<file path="config.mk">
export PLATFORM = asap7
export DESIGN_NAME = lc3_pipe_controller_flat
export DESIGN_NICKNAME = d
export VERILOG_FILES = /design/src/rtl/lc3_pipe_controller_if.sv /design/src/rtl/lc3_pipe_controller.sv /design/src/flat_wrapper.sv
export SDC_FILE = /design/constraint.sdc
export NUM_CORES = 1
export LEC_CHECK = 0
export BUFFER_PORTS_ARGS = -buffer_cell BUFx2_ASAP7_75t_R
export CAP_MARGIN = 20
export CORE_UTILIZATION = 30
export CORNER = TC
export CTS_CLUSTER_SIZE = 12
export DETAILED_ROUTE_END_ITERATION = 7
export HOLD_SLACK_MARGIN = 2.0
export PLACE_DENSITY_LB_ADDON = 0.15
export RECOVER_POWER = 50
export SETUP_SLACK_MARGIN = 50.0
export SKIP_CTS_REPAIR_TIMING = 1
export SYNTH_ARGS = -nofsm -noshare
export SYNTH_HDL_FRONTEND = slang
export SYNTH_SLANG_ARGS = --single-unit
export TNS_END_PERCENT = 30
</file>
<file path="constraint.sdc">
# times in ps, capacitances in fF
create_clock -name clock -period 390 [get_ports clock]
set_input_delay 39 -clock clock [delete_from_list [all_inputs] [get_ports clock]]
set_output_delay 39 -clock clock [all_outputs]
set_load 5 [all_outputs]
</file>
<file path="src/rtl/lc3_pipe_controller_if.sv">
// ---------------------------------------------------------------------------
// lc3_pipe_controller_if
// Bundles the signals between the LC3 pipeline controller and the rest of
// the core.
//   Core -> controller : complete_instr, complete_data, IR, IR_Exec, psr
//   Controller -> core : enable_updatePC/fetch/decode/execute/writeback,
//                        br_taken, mem_state, bypass_alu_1/2, bypass_mem_1/2
// Modports: master = core side (drives status), slave = controller side.
// ---------------------------------------------------------------------------
interface lc3_pipe_controller_if;
    logic        complete_instr;
    logic        complete_data;
    logic [15:0] IR;
    logic [15:0] IR_Exec;
    logic [2:0]  psr;

    logic        enable_updatePC;
    logic        enable_fetch;
    logic        enable_decode;
    logic        enable_execute;
    logic        enable_writeback;
    logic        br_taken;
    logic [1:0]  mem_state;
    logic        bypass_alu_1;
    logic        bypass_alu_2;
    logic        bypass_mem_1;
    logic        bypass_mem_2;

    modport master (
        output complete_instr, complete_data, IR, IR_Exec, psr,
        input  enable_updatePC, enable_fetch, enable_decode, enable_execute,
               enable_writeback, br_taken, mem_state,
               bypass_alu_1, bypass_alu_2, bypass_mem_1, bypass_mem_2
    );

    modport slave (
        input  complete_instr, complete_data, IR, IR_Exec, psr,
        output enable_updatePC, enable_fetch, enable_decode, enable_execute,
               enable_writeback, br_taken, mem_state,
               bypass_alu_1, bypass_alu_2, bypass_mem_1, bypass_mem_2
    );
endinterface

</file>
<file path="src/rtl/lc3_pipe_controller.sv">
// ---------------------------------------------------------------------------
// lc3_pipe_controller
// Pipeline controller for the LC3 core: per-stage enables with post-reset
// fill, data-memory access FSM with front-end stall, control-hazard bubbles
// and branch decision for BR/JMP, and ALU/memory bypass selects.
// Ports:
//   clock  in  core clock, rising edge
//   reset  in  asynchronous, active-low
//   ctrl   slave modport of lc3_pipe_controller_if (status in, enables out)
// ---------------------------------------------------------------------------
module lc3_pipe_controller #(
    parameter int unsigned BR_STALL_CYCLES = 3   // 1..7
) (
    input  logic                  clock,
    input  logic                  reset,
    lc3_pipe_controller_if.slave  ctrl
);
    // Stages after fetch that come alive one per cycle after reset.
    localparam int FILL_STAGES = 4;

    localparam logic [3:0] OP_BR  = 4'b0000;
    localparam logic [3:0] OP_ADD = 4'b0001;
    localparam logic [3:0] OP_LD  = 4'b0010;
    localparam logic [3:0] OP_ST  = 4'b0011;
    localparam logic [3:0] OP_AND = 4'b0101;
    localparam logic [3:0] OP_LDR = 4'b0110;
    localparam logic [3:0] OP_STR = 4'b0111;
    localparam logic [3:0] OP_NOT = 4'b1001;
    localparam logic [3:0] OP_LDI = 4'b1010;
    localparam logic [3:0] OP_STI = 4'b1011;
    localparam logic [3:0] OP_JMP = 4'b1100;
    localparam logic [3:0] OP_LEA = 4'b1110;

    typedef enum logic [1:0] {
        MEM_READ     = 2'b00,
        MEM_INDIRECT = 2'b01,
        MEM_WRITE    = 2'b10,
        MEM_IDLE     = 2'b11
    } mem_state_t;

    mem_state_t           mem_state_q, mem_state_d;
    logic                 ind_store_q, ind_store_d;   // INDIRECT belongs to an STI
    logic [2:0]           bubble_q, bubble_d;
    logic [FILL_STAGES:0] fill_q, fill_d;             // [0]PC [1]fetch [2]dec [3]exe [4]wb

    logic [3:0] op_dec, op_exec;
    logic [2:0] dest, sr1, sr2;
    logic       run, mem_busy, bubble_active;
    logic       en_pc, en_fetch, en_dec, en_exec, en_wb, br_take;
    logic       prod_alu, prod_mem, reads_sr1, reads_sr2, match1, match2;
    logic       unused_bits;

    assign op_dec  = ctrl.IR[15:12];
    assign op_exec = ctrl.IR_Exec[15:12];
    assign dest    = ctrl.IR_Exec[11:9];
    assign sr1     = ctrl.IR[8:6];
    assign sr2     = ctrl.IR[2:0];
    // Store source (IR[11:9]) is deliberately never compared.
    assign unused_bits = ^{ctrl.IR[11:9], ctrl.IR[4:3], ctrl.IR_Exec[8:0]};

    assign run           = ctrl.complete_instr;
    assign mem_busy      = (mem_state_q != MEM_IDLE);
    assign bubble_active = (bubble_q != 3'd0);

    assign en_exec = run & fill_q[3] & ~mem_busy;
    assign br_take = en_exec & ((op_exec == OP_JMP) |
                     ((op_exec == OP_BR) & |(ctrl.IR_Exec[11:9] & ctrl.psr)));
    // A taken branch must load the target even while the front end is bubbled.
    assign en_pc    = (run & fill_q[0] & ~mem_busy & ~bubble_active) | br_take;
    assign en_fetch = run & fill_q[1] & ~mem_busy & ~bubble_active;
    assign en_dec   = run & fill_q[2] & ~mem_busy & ~bubble_active;
    // Writeback resumes for the load result on the cycle the read completes.
    assign en_wb    = run & fill_q[4] &
                      (~mem_busy | ((mem_state_q == MEM_READ) & ctrl.complete_data));

    // Bypass selects
    assign prod_alu  = (op_exec == OP_ADD) | (op_exec == OP_AND) |
                       (op_exec == OP_NOT) | (op_exec == OP_LEA);
    assign prod_mem  = (op_exec == OP_LD) | (op_exec == OP_LDR) | (op_exec == OP_LDI);
    assign reads_sr1 = (op_dec == OP_ADD) | (op_dec == OP_AND) | (op_dec == OP_NOT) |
                       (op_dec == OP_LDR) | (op_dec == OP_STR) | (op_dec == OP_JMP);
    assign reads_sr2 = ((op_dec == OP_ADD) | (op_dec == OP_AND)) & ~ctrl.IR[5];
    assign match1    = en_exec & reads_sr1 & (sr1 == dest);
    assign match2    = en_exec & reads_sr2 & (sr2 == dest);

    assign ctrl.enable_updatePC  = en_pc;
    assign ctrl.enable_fetch     = en_fetch;
    assign ctrl.enable_decode    = en_dec;
    assign ctrl.enable_execute   = en_exec;
    assign ctrl.enable_writeback = en_wb;
    assign ctrl.br_taken         = br_take;
    assign ctrl.mem_state        = mem_state_q;
    assign ctrl.bypass_alu_1     = match1 & prod_alu;
    assign ctrl.bypass_alu_2     = match2 & prod_alu;
    assign ctrl.bypass_mem_1     = match1 & prod_mem;
    assign ctrl.bypass_mem_2     = match2 & prod_mem;

    always_ff @(posedge clock or negedge reset) begin
        if (!reset) begin
            mem_state_q <= MEM_IDLE;
            ind_store_q <= 1'b0;
            bubble_q    <= 3'd0;
            fill_q      <= '0;
        end else begin
            mem_state_q <= mem_state_d;
            ind_store_q <= ind_store_d;
            bubble_q    <= bubble_d;
            fill_q      <= fill_d;
        end
    end

    always_comb begin
        mem_state_d = mem_state_q;
        ind_store_d = ind_store_q;
        bubble_d    = bubble_q;
        fill_d      = fill_q;

        // PC and fetch come up together, then one stage per cycle.
        if (run) begin
            fill_d = {fill_q[FILL_STAGES-1:1], 2'b11};
        end

        // Only a BR/JMP actually accepted by decode arms the bubble; a mem
        // stall freezes the count.
        if (en_dec && ((op_dec == OP_BR) || (op_dec == OP_JMP))) begin
            bubble_d = 3'(BR_STALL_CYCLES);
        end else if (run && !mem_busy && bubble_active) begin
            bubble_d = bubble_q - 3'd1;
        end

        // complete_data advances the FSM even while the front end is frozen.
        unique case (mem_state_q)
            MEM_IDLE: begin
                if (en_exec) begin
                    unique case (op_exec)
                        OP_LD, OP_LDR: mem_state_d = MEM_READ;
                        OP_ST, OP_STR: mem_state_d = MEM_WRITE;
                        OP_LDI: begin
                            mem_state_d = MEM_INDIRECT;
                            ind_store_d = 1'b0;
                        end
                        OP_STI: begin
                            mem_state_d = MEM_INDIRECT;
                            ind_store_d = 1'b1;
                        end
                        default: mem_state_d = MEM_IDLE;
                    endcase
                end
            end
            MEM_INDIRECT: begin
                if (ctrl.complete_data) begin
                    mem_state_d = ind_store_q ? MEM_WRITE : MEM_READ;
                end
            end
            MEM_READ, MEM_WRITE: begin
                if (ctrl.complete_data) begin
                    mem_state_d = MEM_IDLE;
                end
            end
            default: mem_state_d = MEM_IDLE;
        endcase
    end
endmodule
</file>
<file path="src/flat_wrapper.sv">
// flat-port wrapper written by rule: the top's interface ports become plain ports
module lc3_pipe_controller_flat 
#(
    parameter int unsigned BR_STALL_CYCLES = 3          
)
  (clock, reset, ctrl_complete_instr, ctrl_complete_data, ctrl_IR, ctrl_IR_Exec, ctrl_psr, ctrl_enable_updatePC, ctrl_enable_fetch, ctrl_enable_decode, ctrl_enable_execute, ctrl_enable_writeback, ctrl_br_taken, ctrl_mem_state, ctrl_bypass_alu_1, ctrl_bypass_alu_2, ctrl_bypass_mem_1, ctrl_bypass_mem_2);
  lc3_pipe_controller_if ctrl_i ();
  input  logic clock;
  input  logic reset;
  input wire logic [$bits(ctrl_i.complete_instr)-1:0] ctrl_complete_instr;
  input wire logic [$bits(ctrl_i.complete_data)-1:0] ctrl_complete_data;
  input wire logic [$bits(ctrl_i.IR)-1:0] ctrl_IR;
  input wire logic [$bits(ctrl_i.IR_Exec)-1:0] ctrl_IR_Exec;
  input wire logic [$bits(ctrl_i.psr)-1:0] ctrl_psr;
  output wire logic [$bits(ctrl_i.enable_updatePC)-1:0] ctrl_enable_updatePC;
  output wire logic [$bits(ctrl_i.enable_fetch)-1:0] ctrl_enable_fetch;
  output wire logic [$bits(ctrl_i.enable_decode)-1:0] ctrl_enable_decode;
  output wire logic [$bits(ctrl_i.enable_execute)-1:0] ctrl_enable_execute;
  output wire logic [$bits(ctrl_i.enable_writeback)-1:0] ctrl_enable_writeback;
  output wire logic [$bits(ctrl_i.br_taken)-1:0] ctrl_br_taken;
  output wire logic [$bits(ctrl_i.mem_state)-1:0] ctrl_mem_state;
  output wire logic [$bits(ctrl_i.bypass_alu_1)-1:0] ctrl_bypass_alu_1;
  output wire logic [$bits(ctrl_i.bypass_alu_2)-1:0] ctrl_bypass_alu_2;
  output wire logic [$bits(ctrl_i.bypass_mem_1)-1:0] ctrl_bypass_mem_1;
  output wire logic [$bits(ctrl_i.bypass_mem_2)-1:0] ctrl_bypass_mem_2;
  assign ctrl_i.complete_instr = ctrl_complete_instr;
  assign ctrl_i.complete_data = ctrl_complete_data;
  assign ctrl_i.IR = ctrl_IR;
  assign ctrl_i.IR_Exec = ctrl_IR_Exec;
  assign ctrl_i.psr = ctrl_psr;
  assign ctrl_enable_updatePC = ctrl_i.enable_updatePC;
  assign ctrl_enable_fetch = ctrl_i.enable_fetch;
  assign ctrl_enable_decode = ctrl_i.enable_decode;
  assign ctrl_enable_execute = ctrl_i.enable_execute;
  assign ctrl_enable_writeback = ctrl_i.enable_writeback;
  assign ctrl_br_taken = ctrl_i.br_taken;
  assign ctrl_mem_state = ctrl_i.mem_state;
  assign ctrl_bypass_alu_1 = ctrl_i.bypass_alu_1;
  assign ctrl_bypass_alu_2 = ctrl_i.bypass_alu_2;
  assign ctrl_bypass_mem_1 = ctrl_i.bypass_mem_1;
  assign ctrl_bypass_mem_2 = ctrl_i.bypass_mem_2;
  lc3_pipe_controller #(.BR_STALL_CYCLES(BR_STALL_CYCLES)) u_core (.clock(clock), .reset(reset), .ctrl(ctrl_i));
endmodule
</file>
# Word level (Yosys, flattened, before mapping)
# Cells that the tools add are included.
[word_totals]
ff_bits = 11
in_bits = 39
output_inout_bits = 12
[op_classes]
addsub = 1
eq_ne = 26
n_mux = 9
bitwise_logic = 42
n_reduce_logical = 18
[ops]
columns = ["cell", "n"]
rows = [
  ["4-bit equality test, second input constant", 7],
  ["1-bit AND", 25],
  ["4-bit by 3-bit equality test with 1-bit output, second input constant", 6],
  ["1-bit bitwise OR", 13],
  ["2-bit case mux with 3 select lines", 2],
  ["4-bit by 1-bit equality test with 1-bit output, second input constant", 2],
  ["4-bit by 2-bit equality test with 1-bit output, second input constant", 2],
  ["4-bit logical NOT", 2],
  ["2-bit 2-to-1 mux", 4],
  ["2-bit OR reduction", 4],
  ["3-bit equality test", 2],
  ["3-bit 2-to-1 mux", 2],
  ["2-bit inequality test, second input constant", 3],
  ["3-bit AND reduction", 2],
  ["2-bit equality test, second input constant", 2],
  ["2-bit nonzero test", 2],
  ["3-bit AND", 1],
  ["1-bit logical AND", 3],
  ["1-bit inverter", 3],
  ["3-bit nonzero test", 1],
  ["3-bit OR reduction", 1],
  ["3-bit by 1-bit subtractor with 3-bit output, second input constant", 1],
  ["2-bit by 1-bit equality test with 1-bit output, second input constant", 1],
  ["2-bit logical NOT", 1],
  ["4 further kinds", 4],
]

# Longest topological paths before layout
# Gate-level depths: netlist of the first run.
[logic_depth]
word_depth = 9
ltp_mapped = 6
ltp_nobuf = 5

# Worst setup path after synthesis of the first run
# Ideal clock, no wire load.
[synth_path]
path_type = "register to output"
from = "register u_core.mem_state_q[0] (netlist: u_core.ctrl.mem_state[0])"
to = "output ctrl_enable_updatePC"
arrival_ps = 241.3
path_slack_ps = 109.7
stages_incl_launch_ff = 5
n_path_buf = 0
path_cell_list = "DFFASRHQNx1 OR4x2 INVx5 AND4x2 OR2x6"
[synth_between]
elab_chain_cells = 5
elab_cells_between_ends = 7
cone_classes = "1 x eq/ne; 6 x bitwise"
[synth_rtl]
columns = ["element", "line", "rtl"]
rows = [
  ["from (decl)", "lc3_pipe_controller.sv:41", "mem_state_t mem_state_q, mem_state_d;"],
  ["from (signal assigned)", "lc3_pipe_controller.sv:105", "mem_state_q <= mem_state_d;"],
  ["2-bit inequality test", "lc3_pipe_controller.sv:62", "assign mem_busy = (mem_state_q != MEM_IDLE);"],
  ["1-bit inverter", "lc3_pipe_controller.sv:65", "assign en_exec = run & fill_q[3] & ~mem_busy;"],
  ["1-bit AND", "lc3_pipe_controller.sv:65", ""],
  ["named net ctrl_enable_execute", "flat_wrapper.sv:18", "output wire logic [$bits(ctrl_i.enable_execute)-1:0] ctrl_enable_execute;"],
  ["1-bit AND", "lc3_pipe_controller.sv:66", "assign br_take = en_exec & ((op_exec == OP_JMP) |"],
  ["named net ctrl_br_taken", "flat_wrapper.sv:20", "output wire logic [$bits(ctrl_i.br_taken)-1:0] ctrl_br_taken;"],
  ["1-bit bitwise OR", "lc3_pipe_controller.sv:69", "assign en_pc = (run & fill_q[0] & ~mem_busy & ~bubble_active) | br_take;"],
  ["to (decl)", "flat_wrapper.sv:15", "output wire logic [$bits(ctrl_i.enable_updatePC)-1:0] ctrl_enable_updatePC;"],
]
# The timed path passes the listed nets, and every way through them passes these cells.

# Final worst setup path of the first run
[layout_path]
from = "register u_core.mem_state_q[0] (netlist: u_core.ctrl.mem_state[0])"
to = "output ctrl_enable_updatePC"
[layout_between]
elab_chain_cells = 5
elab_cells_between_ends = 7
cone_classes = "1 x eq/ne; 6 x bitwise"
[layout_rtl]
columns = ["element", "line"]
rows = [
  ["2-bit inequality test (*)", "lc3_pipe_controller.sv:62"],
  ["1-bit inverter (*)", "lc3_pipe_controller.sv:65, lc3_pipe_controller.sv:69"],
  ["1-bit AND, on equally long branches", "lc3_pipe_controller.sv:69, lc3_pipe_controller.sv:65"],
  ["1-bit AND, on equally long branches", "lc3_pipe_controller.sv:69, lc3_pipe_controller.sv:66"],
  ["1-bit bitwise OR (*)", "lc3_pipe_controller.sv:69"],
]
# Mark *: on every way between the ends. The rest lies on a longest branch, timed or not.

==> results of run 1 <==
==> worst max-delay path by stage <==
stage	from	end	slack (ps)	cells past startpoint
floorplan	u_core.ctrl.mem_state[0]$_DFFE_PN1P_	ctrl_enable_updatePC	110	4
finish	u_core.ctrl.mem_state[0]$_DFFE_PN1P_	ctrl_enable_updatePC	69	5
detailed placement	u_core.ctrl.mem_state[0]$_DFFE_PN1P_	ctrl_enable_updatePC	97	5
global placement	u_core.ctrl.mem_state[0]$_DFFE_PN1P_	ctrl_enable_updatePC	98	5
CTS	u_core.ctrl.mem_state[0]$_DFFE_PN1P_	ctrl_enable_updatePC	50	5
global route	u_core.ctrl.mem_state[0]$_DFFE_PN1P_	ctrl_enable_updatePC	60	5
==> Yosys cell counts, types with 2 or more instances <==
cell type,number
AND2x2,3
AND3x1,4
AND5x1,4
AO21x1,3
AO221x1,2
AOI211x1,2
AOI22x1,2
BUFx2,2
DFFASRHQNx1,10
INVx1,17
NAND2x1,8
NOR2x1,6
OA211x2,2
OA21x2,4
OR3x1,3
OR4x1,5
XNOR2x2,2
XOR2x2,4
==> registers in the layout, indices dropped and copies added (netlist names) <==
name                   cells
u_core.ind_store_q         1
u_core.ctrl.mem_state      2
u_core.fill_q              4
u_core.bubble_q            3
==> worst max-delay path, delay by kind of cell (launching register included) <==
kind                   cells  cell delay [ps]
and+or+nand+nor            3              129
DFF                        1               71
buffers and inverters      2               41
==> stage by stage <==
step	power [W]	util [%]	hold WS [ps]	instances
2_1_floorplan	0.000119	-	12.3	105
5_1_grt	0.000174	43.0	10.9	191
6_report	0.000167	43.0	11.3	191
3_5_place_dp	0.000138	41.3	43.0	184
3_3_place_gp	0.000137	41.3	43.2	184
4_1_cts	0.000165	42.3	-4.32	188
==> layer usage <==
layer / GRT usage [%] / vias to the layer above / wire length (um)
M1: - / 424 / -
M2: 10.6 / 541 / 103
M3: 8.77 / 62 / 114
M4: 2.48 / 17 / 28
M5: 3.05 / 0 / 17
M6: 0 / 0 / 0
M7: 0 / - / 0
==> kinds of logic after synthesis <==
logic type / Yosys count / share of synthesized area (%)
and+or+nand+nor: 37 / 29.5
buffers and inverters: 22 / 9.96
AOI/OAI and AO/OA: 20 / 21.0
DFF: 10 / 31.2
xor gates and xnor gates: 6 / 7.92
other: 1 / 0.360
==> layout make-up <==
cell class	instances	share of cell area, %
multi-input cells	63	42.1
flip-flops and latches	10	22.5
repair buffers	39	17.0
well taps	46	7.96
inverters	19	5.45
tie cells	10	2.60
clock buffers	4	2.34
==> power groups by stage <==
stage	combinational, W	sequential (W)	clock [W]
2_1_floorplan	0.0000667	0.0000526	0
3_3_place_gp	0.0000806	0.0000567	0
3_5_place_dp	0.0000812	0.0000570	0
4_1_cts	0.0000813	0.0000561	0.0000272
5_1_grt	0.0000922	0.0000539	0.0000281
6_report	0.0000879	0.0000529	0.0000266
==> summary.txt, run 1 <==
Outcome
  – Outcome: completed

Detailed routing
  – WL/cell: 1.38 um
  – 1st-iter DRT viols: 17
  – Detailed Route WL: 263 um
  – First-pass iteration count of the detailed router: 2
  – Remaining antenna violation count after routing: 0
  – Total vias in the final route: 1044
  – Post-DR vias/cell: roughly 5.5
  – DRC viols: 0

Logic synthesis
  – Post-synthesis sequential area ratio: between 30 and 40%
  – Async set-reset flop share out of synthesis: 100%
  – Seq cells post-synth: 10
  – Ys Warns: 1
  – Cell taking the most area after synthesis: DFFASRHQNx1
  – Syn Inst Count: 96
  – Synth unique cells: 31
  – Ranking of synthesized cells by area: DFFASRHQNx1, INVx1, NAND2x1
  – Avg Synthesized Cell Area: 0.127 um^2
  – Top_reg_cell synth: DFFASRHQNx1
  – Netlist Area Pre-Place: around 12 um^2
  – Yosys top cell area share: 31.2%

Floorplan
  – CORE AREA: 39.2 um^2
  – Die width: between 8 and 9 um
  – Die Area: ~70 um^2
  – Row count: 23
  – Die Y: 8.36 um
  – Top Ports: 51
  – Initial Util: 31.0%

Power and ir drop
  – Internal: around 0.000098 W
  – Max VDD drop: 2.86 mV
  – Part of the power in the clock network: 15.9%
  – Sequential share of power: 31.6%
  – Comb power frac: between 50% and 60%
  – PwrDens: ~9900 mW/mm^2
  – Static leakage: approximately 12 nW
  – P_sw: 0.0000689 W
  – Sw Share: 41.2%

Timing
  – Final hold viol count: 0
  – Fin crit period: roughly 320 ps
  – Actual slew at the worst max-slew pin: 53.8 ps
  – Maximum clock frequency: 3110 MHz
  – Worst setup slack after layout: about 69 ps
  – Headroom to the max-slew limit: 83.2%
  – Worst Clk Skew: 2.17 ps
  – Setup TNS: 0 ps
  – RSZ-0062 raised after global routing: false
  – Tcrit/Tclk final: between 80% and 90%
  – # setup viols final: 0
  – Max-slew violations: 0

Critical path
  – Worst r2r src: u_core.ctrl.mem_state[0]$_DFFE_PN1P_
  – R2r setup slk: 172 ps
  – Slowest stage delay, CP: 71 ps
  – Setup crit start kind: flip-flop
  – R2R cell count: 5
  – Crit path max-delay cell type: DFFASRHQNx1
  – RR Endpoint: u_core.ctrl.mem_state[1]$_DFFE_PN1P_
  – CP Max Fanout: 6
  – CP cell instances: OR4x2 > INVx5 > AND4x2 > OR2x6 > BUFx2
  – Setup CP Type: flip-flop to output port
  – CP required: 351 ps
  – Crit. End Element: output port
  – Arr. time, crit path: 283 ps

Finish
  – Antenna fix cells: 0
  – Most common cell after layout, fill and taps aside: BUFx2
  – Commonest cells after routing, fill and taps aside: BUFx2, INVx1, DFFASRHQNx1, TIEHIx1, NAND2x1
  – Fillcell total: 222
  – Sequential Area: 3.79 um^2
  – Share of layout cells above drive strength 1: 44.8%
  – Area of the multi-input gates: between 7 and 8 um^2
  – # nets final: 185
  – Post-route cell area: approximately 17 um^2
  – Synth-to-Final Area Change: 38.8%

Clock network
  – CTS tree: done
  – Num CTS Buffers: 3
  – Root buf cell: BUFx2
  – Clk Latency, worst-skew pair: 39 ps
  – Clk sink count: 10
  – CTS clk-pin slew, worst paths: 19 ps
  – Htree depth: 1
  – Max clock buf depth: 2

Run
  – Max-cap violations: 0

GRT
  – Largest net degree at the start of global routing: 11
  – Global-route wire length before repair: ~450 um
  – Vias in the first global route: 1042
  – Overall Global Routing Usage: between 5 and 6%
  – Gr ovfl total: 0

Placed design
  – HPWL after DPL: 223 um
  – IO Port Bufs: 36
  – Placed inst area: 16.2 um^2
  – Final RePlAce weighted congestion: 0.496
  – Place WS: between 90 and 100 ps

Worst hold path
  – Hold Crit Class: input pin to async pin
Note: power is estimated with default switching activity, not from simulation.
==> inputs of run 2 (changes only) <==
- clock period: 390 -> 284 ps (I/O delays scaled with it)
==> summary.txt, run 2 (synthesized netlist as in run 1, its figures left out) <==
Outcome
  – Outcome: finished with violations
  – Violated checks: negative setup slack

Power and ir drop
  – Sequential share of power: 30.2%
  – Comb power frac: ~60%
  – P_sw: 0.0000989 W
  – Part of the power in the clock network: 10.1%
  – Internal: 0.000141 W
  – Static leakage: 14.4 nW
  – Max VDD drop: 3.14 mV
  – PwrDens: 13300 mW/mm^2
  – Sw Share: 41.2%

Critical path
  – CP cell instances: OR4x2 > INVx5 > AND4x2 > OR2x6 > BUFx12f
  – Worst r2r src: u_core.ctrl.mem_state[0]$_DFFE_PN1P_
  – CP required: roughly 260 ps
  – Setup crit start kind: flip-flop
  – Crit path max-delay cell type: DFFASRHQNx1
  – R2r setup slk: 57 ps
  – RR Endpoint: u_core.ind_store_q$_DFFE_PN0P_
  – CP Max Fanout: 6
  – Slowest stage delay, CP: 69 ps
  – Setup CP Type: flip-flop to output port
  – Arr. time, crit path: 268 ps
  – R2R cell count: 5
  – Crit. End Element: output port

Worst hold path
  – Hold depth: 3
  – WHS Endpoint: u_core.fill_q[1]$_DFFE_PN0P_
  – Hold Crit Class: input pin to flip-flop
  – Hold path startpoint: ctrl_complete_instr

GRT
  – Vias in the first global route: 1069
  – Global-route wire length before repair: 441 um
  – Overall Global Routing Usage: 5.04%
  – Gr ovfl total: 0
  – Largest net degree at the start of global routing: 11

Detailed routing
  – Total vias in the final route: roughly 1.1k
  – First-pass iteration count of the detailed router: 2
  – Detailed Route WL: ~270 um
  – M2 wire length: 103 um
  – 1st-iter DRT viols: 17
  – M3 wire length: approximately 120 um
  – Remaining antenna violation count after routing: 0
  – Post-DR vias/cell: 5.40
  – DRC viols: 0
  – M4 routed WL: 30 um
  – WL/cell: 1.35 um

Timing
  – Maximum clock frequency: ~3400 MHz
  – Max-slew violations: 0
  – Fin crit period: 297 ps
  – Tcrit/Tclk final: 105%
  – # setup viols final: 4
  – Worst setup slack after layout: -12.8 ps
  – WHS: 6.78 ps
  – RSZ-0062 raised after global routing: true
  – Worst Clk Skew: 2.20 ps
  – Headroom to the max-slew limit: 83.1%
  – Actual slew at the worst max-slew pin: 54.1 ps
  – Final hold viol count: 0

Finish
  – Synth-to-Final Area Change: 48.6%
  – Max reg flops: 4
  – Fillcell total: 219
  – Non-Filler Instances: 198
  – Commonest cells after routing, fill and taps aside: BUFx2, INVx1, BUFx3
  – Post-route cell area: 18.1 um^2
  – Share of layout cells above drive strength 1: approximately half
  – # nets final: slightly below 200
  – Most flop-heavy register: u_core.fill_q
  – Antenna fix cells: 0
  – Most common cell after layout, fill and taps aside: BUFx2
  – Post-layout util: ~46%

Placed design
  – Placed inst area: approximately 17 um^2
  – Place WS: about 21 ps
  – Inst Count DP: 188
  – Final RePlAce weighted congestion: 0.493
  – HPWL after DPL: 222 um
  – IO Port Bufs: 36

Floorplan
  – Die Y: 8.36 um
  – Row count: 23
  – CORE AREA: 39.2 um^2
  – Die width: about 8.4 um
  – Die Area: 69.9 um^2
  – Top Ports: 51
  – Initial Util: 31.0%

Clock network
  – CTS tree: done
  – Max clock buf depth: 2
  – CTS clk-pin slew, worst paths: 19 ps
  – Clk sink count: 10
  – Clk Latency, worst-skew pair: 39 ps
  – Htree depth: 1
  – Root buf cell: BUFx2
  – Num CTS Buffers: 3

Run
  – Max-cap violations: 0
run 2: cell count changes in the layout (fill, tap and decap cells not counted):
cell	delta
AND2x2	-1
BUFx12f	+1
AND2x4	+1
AND5x2	+1
BUFx3	+10
BUFx6f	+3
BUFx8	-1
BUFx2	-6
AND5x1	-1
run 2: power by group through the flow:
stage	sequential, W	combinational (W)	clock (W)
floorplan	0.0000723	0.0000916	0
detailed placement	0.0000736	0.000122	0
finish	0.0000724	0.000143	0.0000243
global route	0.0000735	0.000150	0.0000260
global placement	0.0000734	0.000121	0
CTS	0.0000724	0.000122	0.0000249
run 2: worst max-delay path, delay by kind of cell, from the launching register on:
kind	cells	cell delay, ps
simple gates	3	127
buf+inv	2	31
flops	1	69
run 2: metal layers:
layer	vias up	GRT usage (%)	share of wire, %
M1	439	-	-
M2	552	10.4	39
M3	63	9.10	44
M4	16	2.66	11
M5	0	2.92	5.6
M6	0	0	0
M7	-	0	0
run 2: metrics by stage:
step	setup TNS, ps	power, W
after floorplan	0	0.000164
after global placement	0	0.000195
after detailed placement	0	0.000196
after CTS	-46.5	0.000219
after global routing	-51.9	0.000249
final	-24.8	0.000240
run 2: worst max-delay path by stage:
stage	from	to	slack (ps)	cells past startpoint
after floorplan	u_core.ctrl.mem_state[0]$_DFFE_PN1P_	ctrl_enable_updatePC	14	4
after global placement	u_core.ctrl.mem_state[0]$_DFFE_PN1P_	ctrl_enable_updatePC	20	5
after detailed placement	u_core.ctrl.mem_state[0]$_DFFE_PN1P_	ctrl_enable_updatePC	21	5
after CTS	u_core.ctrl.mem_state[0]$_DFFE_PN1P_	ctrl_enable_updatePC	-25	5
after global routing	u_core.ctrl.mem_state[0]$_DFFE_PN1P_	ctrl_enable_updatePC	-20	5
final	u_core.ctrl.mem_state[0]$_DFFE_PN1P_	ctrl_enable_updatePC	-13	5
run 2: final cells by class:
class | count | area [um^2] | share of cell area (%)
Sequential cell | 10 | 3.79 | 21.0
Multi-Input combinational cell | 63 | 7.33 | 40.6
Clock buffer | 3 | 0.219 | 1.21
Inverter | 19 | 0.919 | 5.09
Timing Repair Buffer | 47 | 4.01 | 22.2
Tie cell | 10 | 0.437 | 2.42
Tap cell | 46 | 1.34 | 7.43
==> inputs of run 3 (changes only) <==
- clock period: 284 -> 250 ps (I/O delays scaled with it)
==> summary.txt, run 3 (synthesized netlist as in run 1, its figures left out) <==
Clock network
  – Clk sink count: 10
  – Root buf cell: BUFx2
  – Clk Latency, worst-skew pair: 39 ps
  – Num CTS Buffers: 3
  – Htree depth: 1
  – CTS clk-pin slew, worst paths: 17 ps
  – CTS tree: done
  – Max clock buf depth: 2

Detailed routing
  – Post-DR vias/cell: 5.28
  – DRC viols: 0
  – WL/cell: 1.37 um
  – Detailed Route WL: 282 um
  – First-pass iteration count of the detailed router: 2
  – 1st-iter DRT viols: 16
  – Remaining antenna violation count after routing: 0
  – Total vias in the final route: 1087

GRT
  – Global-route wire length before repair: 450 um
  – Largest net degree at the start of global routing: 11
  – Overall Global Routing Usage: 5.09%
  – Gr ovfl total: 0
  – Vias in the first global route: 1093

Floorplan
  – Row count: 23
  – Die Y: 8.36 um
  – Top Ports: 51
  – CORE AREA: slightly below 40 um^2
  – Die width: 8.36 um
  – Initial Util: 31.0%
  – Die Area: 69.9 um^2

Power and ir drop
  – Static leakage: roughly 16 nW
  – Internal: ~0.00018 W
  – PwrDens: 15800 mW/mm^2
  – Part of the power in the clock network: 9.2%
  – Max VDD drop: 4.09 mV
  – Comb power frac: 64.4%
  – P_sw: 0.000117 W
  – Sw Share: 39.3%
  – Sequential share of power: 26.4%

Finish
  – Area of the multi-input gates: between 7 and 8 um^2
  – Antenna fix cells: 0
  – Synth-to-Final Area Change: 54.9%
  – Share of layout cells above drive strength 1: 51.2%
  – Most common cell after layout, fill and taps aside: BUFx2
  – Max reg flops: 4
  – Fillcell total: 228
  – # nets final: approximately 200
  – Non-Filler Instances: 206
  – Sequential Area: between 3 and 4 um^2
  – Most flop-heavy register: u_core.fill_q
  – Commonest cells after routing, fill and taps aside: BUFx2, BUFx3, INVx1

Placed design
  – IO Port Bufs: 36
  – Place WS: -3.61 ps
  – Inst Count DP: 194
  – Final RePlAce weighted congestion: 0.505
  – HPWL after DPL: about 230 um

Timing
  – Worst setup slack after layout: -41.4 ps
  – Maximum clock frequency: 3430 MHz
  – # setup viols final: 8
  – Fin crit period: 291 ps
  – WHS: 8.20 ps
  – Worst Clk Skew: 2.46 ps
  – Setup TNS: -227 ps
  – Headroom to the max-slew limit: 83.5%
  – Final hold viol count: 0
  – RSZ-0062 raised after global routing: true
  – Actual slew at the worst max-slew pin: approximately 53 ps
  – Max-slew violations: 0
  – Tcrit/Tclk final: 117%

Critical path
  – Setup CP Type: flip-flop to output port
  – Arr. time, crit path: 266 ps
  – Worst r2r src: u_core.ctrl.mem_state[0]$_DFFE_PN1P_
  – Setup crit start kind: flip-flop
  – Crit. End Element: output port
  – Worst Setup SP: u_core.ctrl.mem_state[1]$_DFFE_PN1P_
  – CP Max Fanout: 5
  – CP required: 225 ps

Worst hold path
  – Hold Crit Class: input pin to async pin

Run
  – Max-cap violations: 0

Outcome
  – Outcome: finished with violations
  – Violated checks: negative setup slack
run 3: changes by cell type in the layout (fill, tap and decap cells not counted):
| cell | change |
|---|---|
| BUFx2 | -2 |
| INVx3 | +1 |
| INVx1 | -1 |
| BUFx6f | +3 |
| AND2x4 | -1 |
| AND2x2 | +1 |
| NOR2x2 | +1 |
| AND5x1 | +1 |
| BUFx3 | +7 |
| AND5x2 | -1 |
| NOR2x1 | -1 |
run 3: power by group through the flow:
stage	clock network, W	registers [W]	logic, W
after global routing	0.0000298	0.0000795	0.000199
after detailed placement	0	0.0000795	0.000161
after CTS	0.0000282	0.0000785	0.000161
final	0.0000274	0.0000784	0.000191
after floorplan	0	0.0000821	0.000104
after global placement	0	0.0000797	0.000160
run 3: worst max-delay path, stage by stage (launching register included):
cell	delay, ps
DFFASRHQNx1	68
OR4x2	63
INVx5	12
BUFx3	18
AND5x1	40
BUFx3	25
run 3: per-stage QoR:
stage,total power (W),util (%),area (um^2)
6_report,0.000297,47.9,18.8
5_1_grt,0.000309,47.9,18.8
4_1_cts,0.000268,44.3,17.4
3_5_place_dp,0.000241,43.7,17.1
3_3_place_gp,0.000240,43.7,17.1
2_1_floorplan,0.000186,-,12.6
run 3: path summary, 6_finish.rpt:
path                                                              to  slack (ps)  cells past startpoint
worst max-delay path                               ctrl_bypass_mem_1         -41                      5
worst min-delay path            u_core.ctrl.mem_state[1]$_DFFE_PN1P_           8                      3
worst max register to register        u_core.bubble_q[1]$_DFFE_PN0P_          19                      7
worst min register to register        u_core.ind_store_q$_DFFE_PN0P_          57                      1
max in group asynchronous             u_core.ind_store_q$_DFFE_PN0P_         197                      4
min in group clock              u_core.ctrl.mem_state[0]$_DFFE_PN1P_          12                      2
run 3: cell type report:
cell class / instances / share of cell area (%)
inverter: 19 / 5.04
timing repair buffer: 55 / 26.1
clock buffer: 3 / 1.16
multi-input combinational: 63 / 38.1
sequential: 10 / 20.2
tie: 10 / 2.33
tap: 46 / 7.13
run 3: layer usage:
metal	vias to the layer above	wire length [um]	GRT usage, %
M1	455	-	-
M6	0	0	0
M7	-	0	0
M3	62	131	9.42
M4	18	32	3.02
M5	0	18	3.05
M2	552	100	9.79
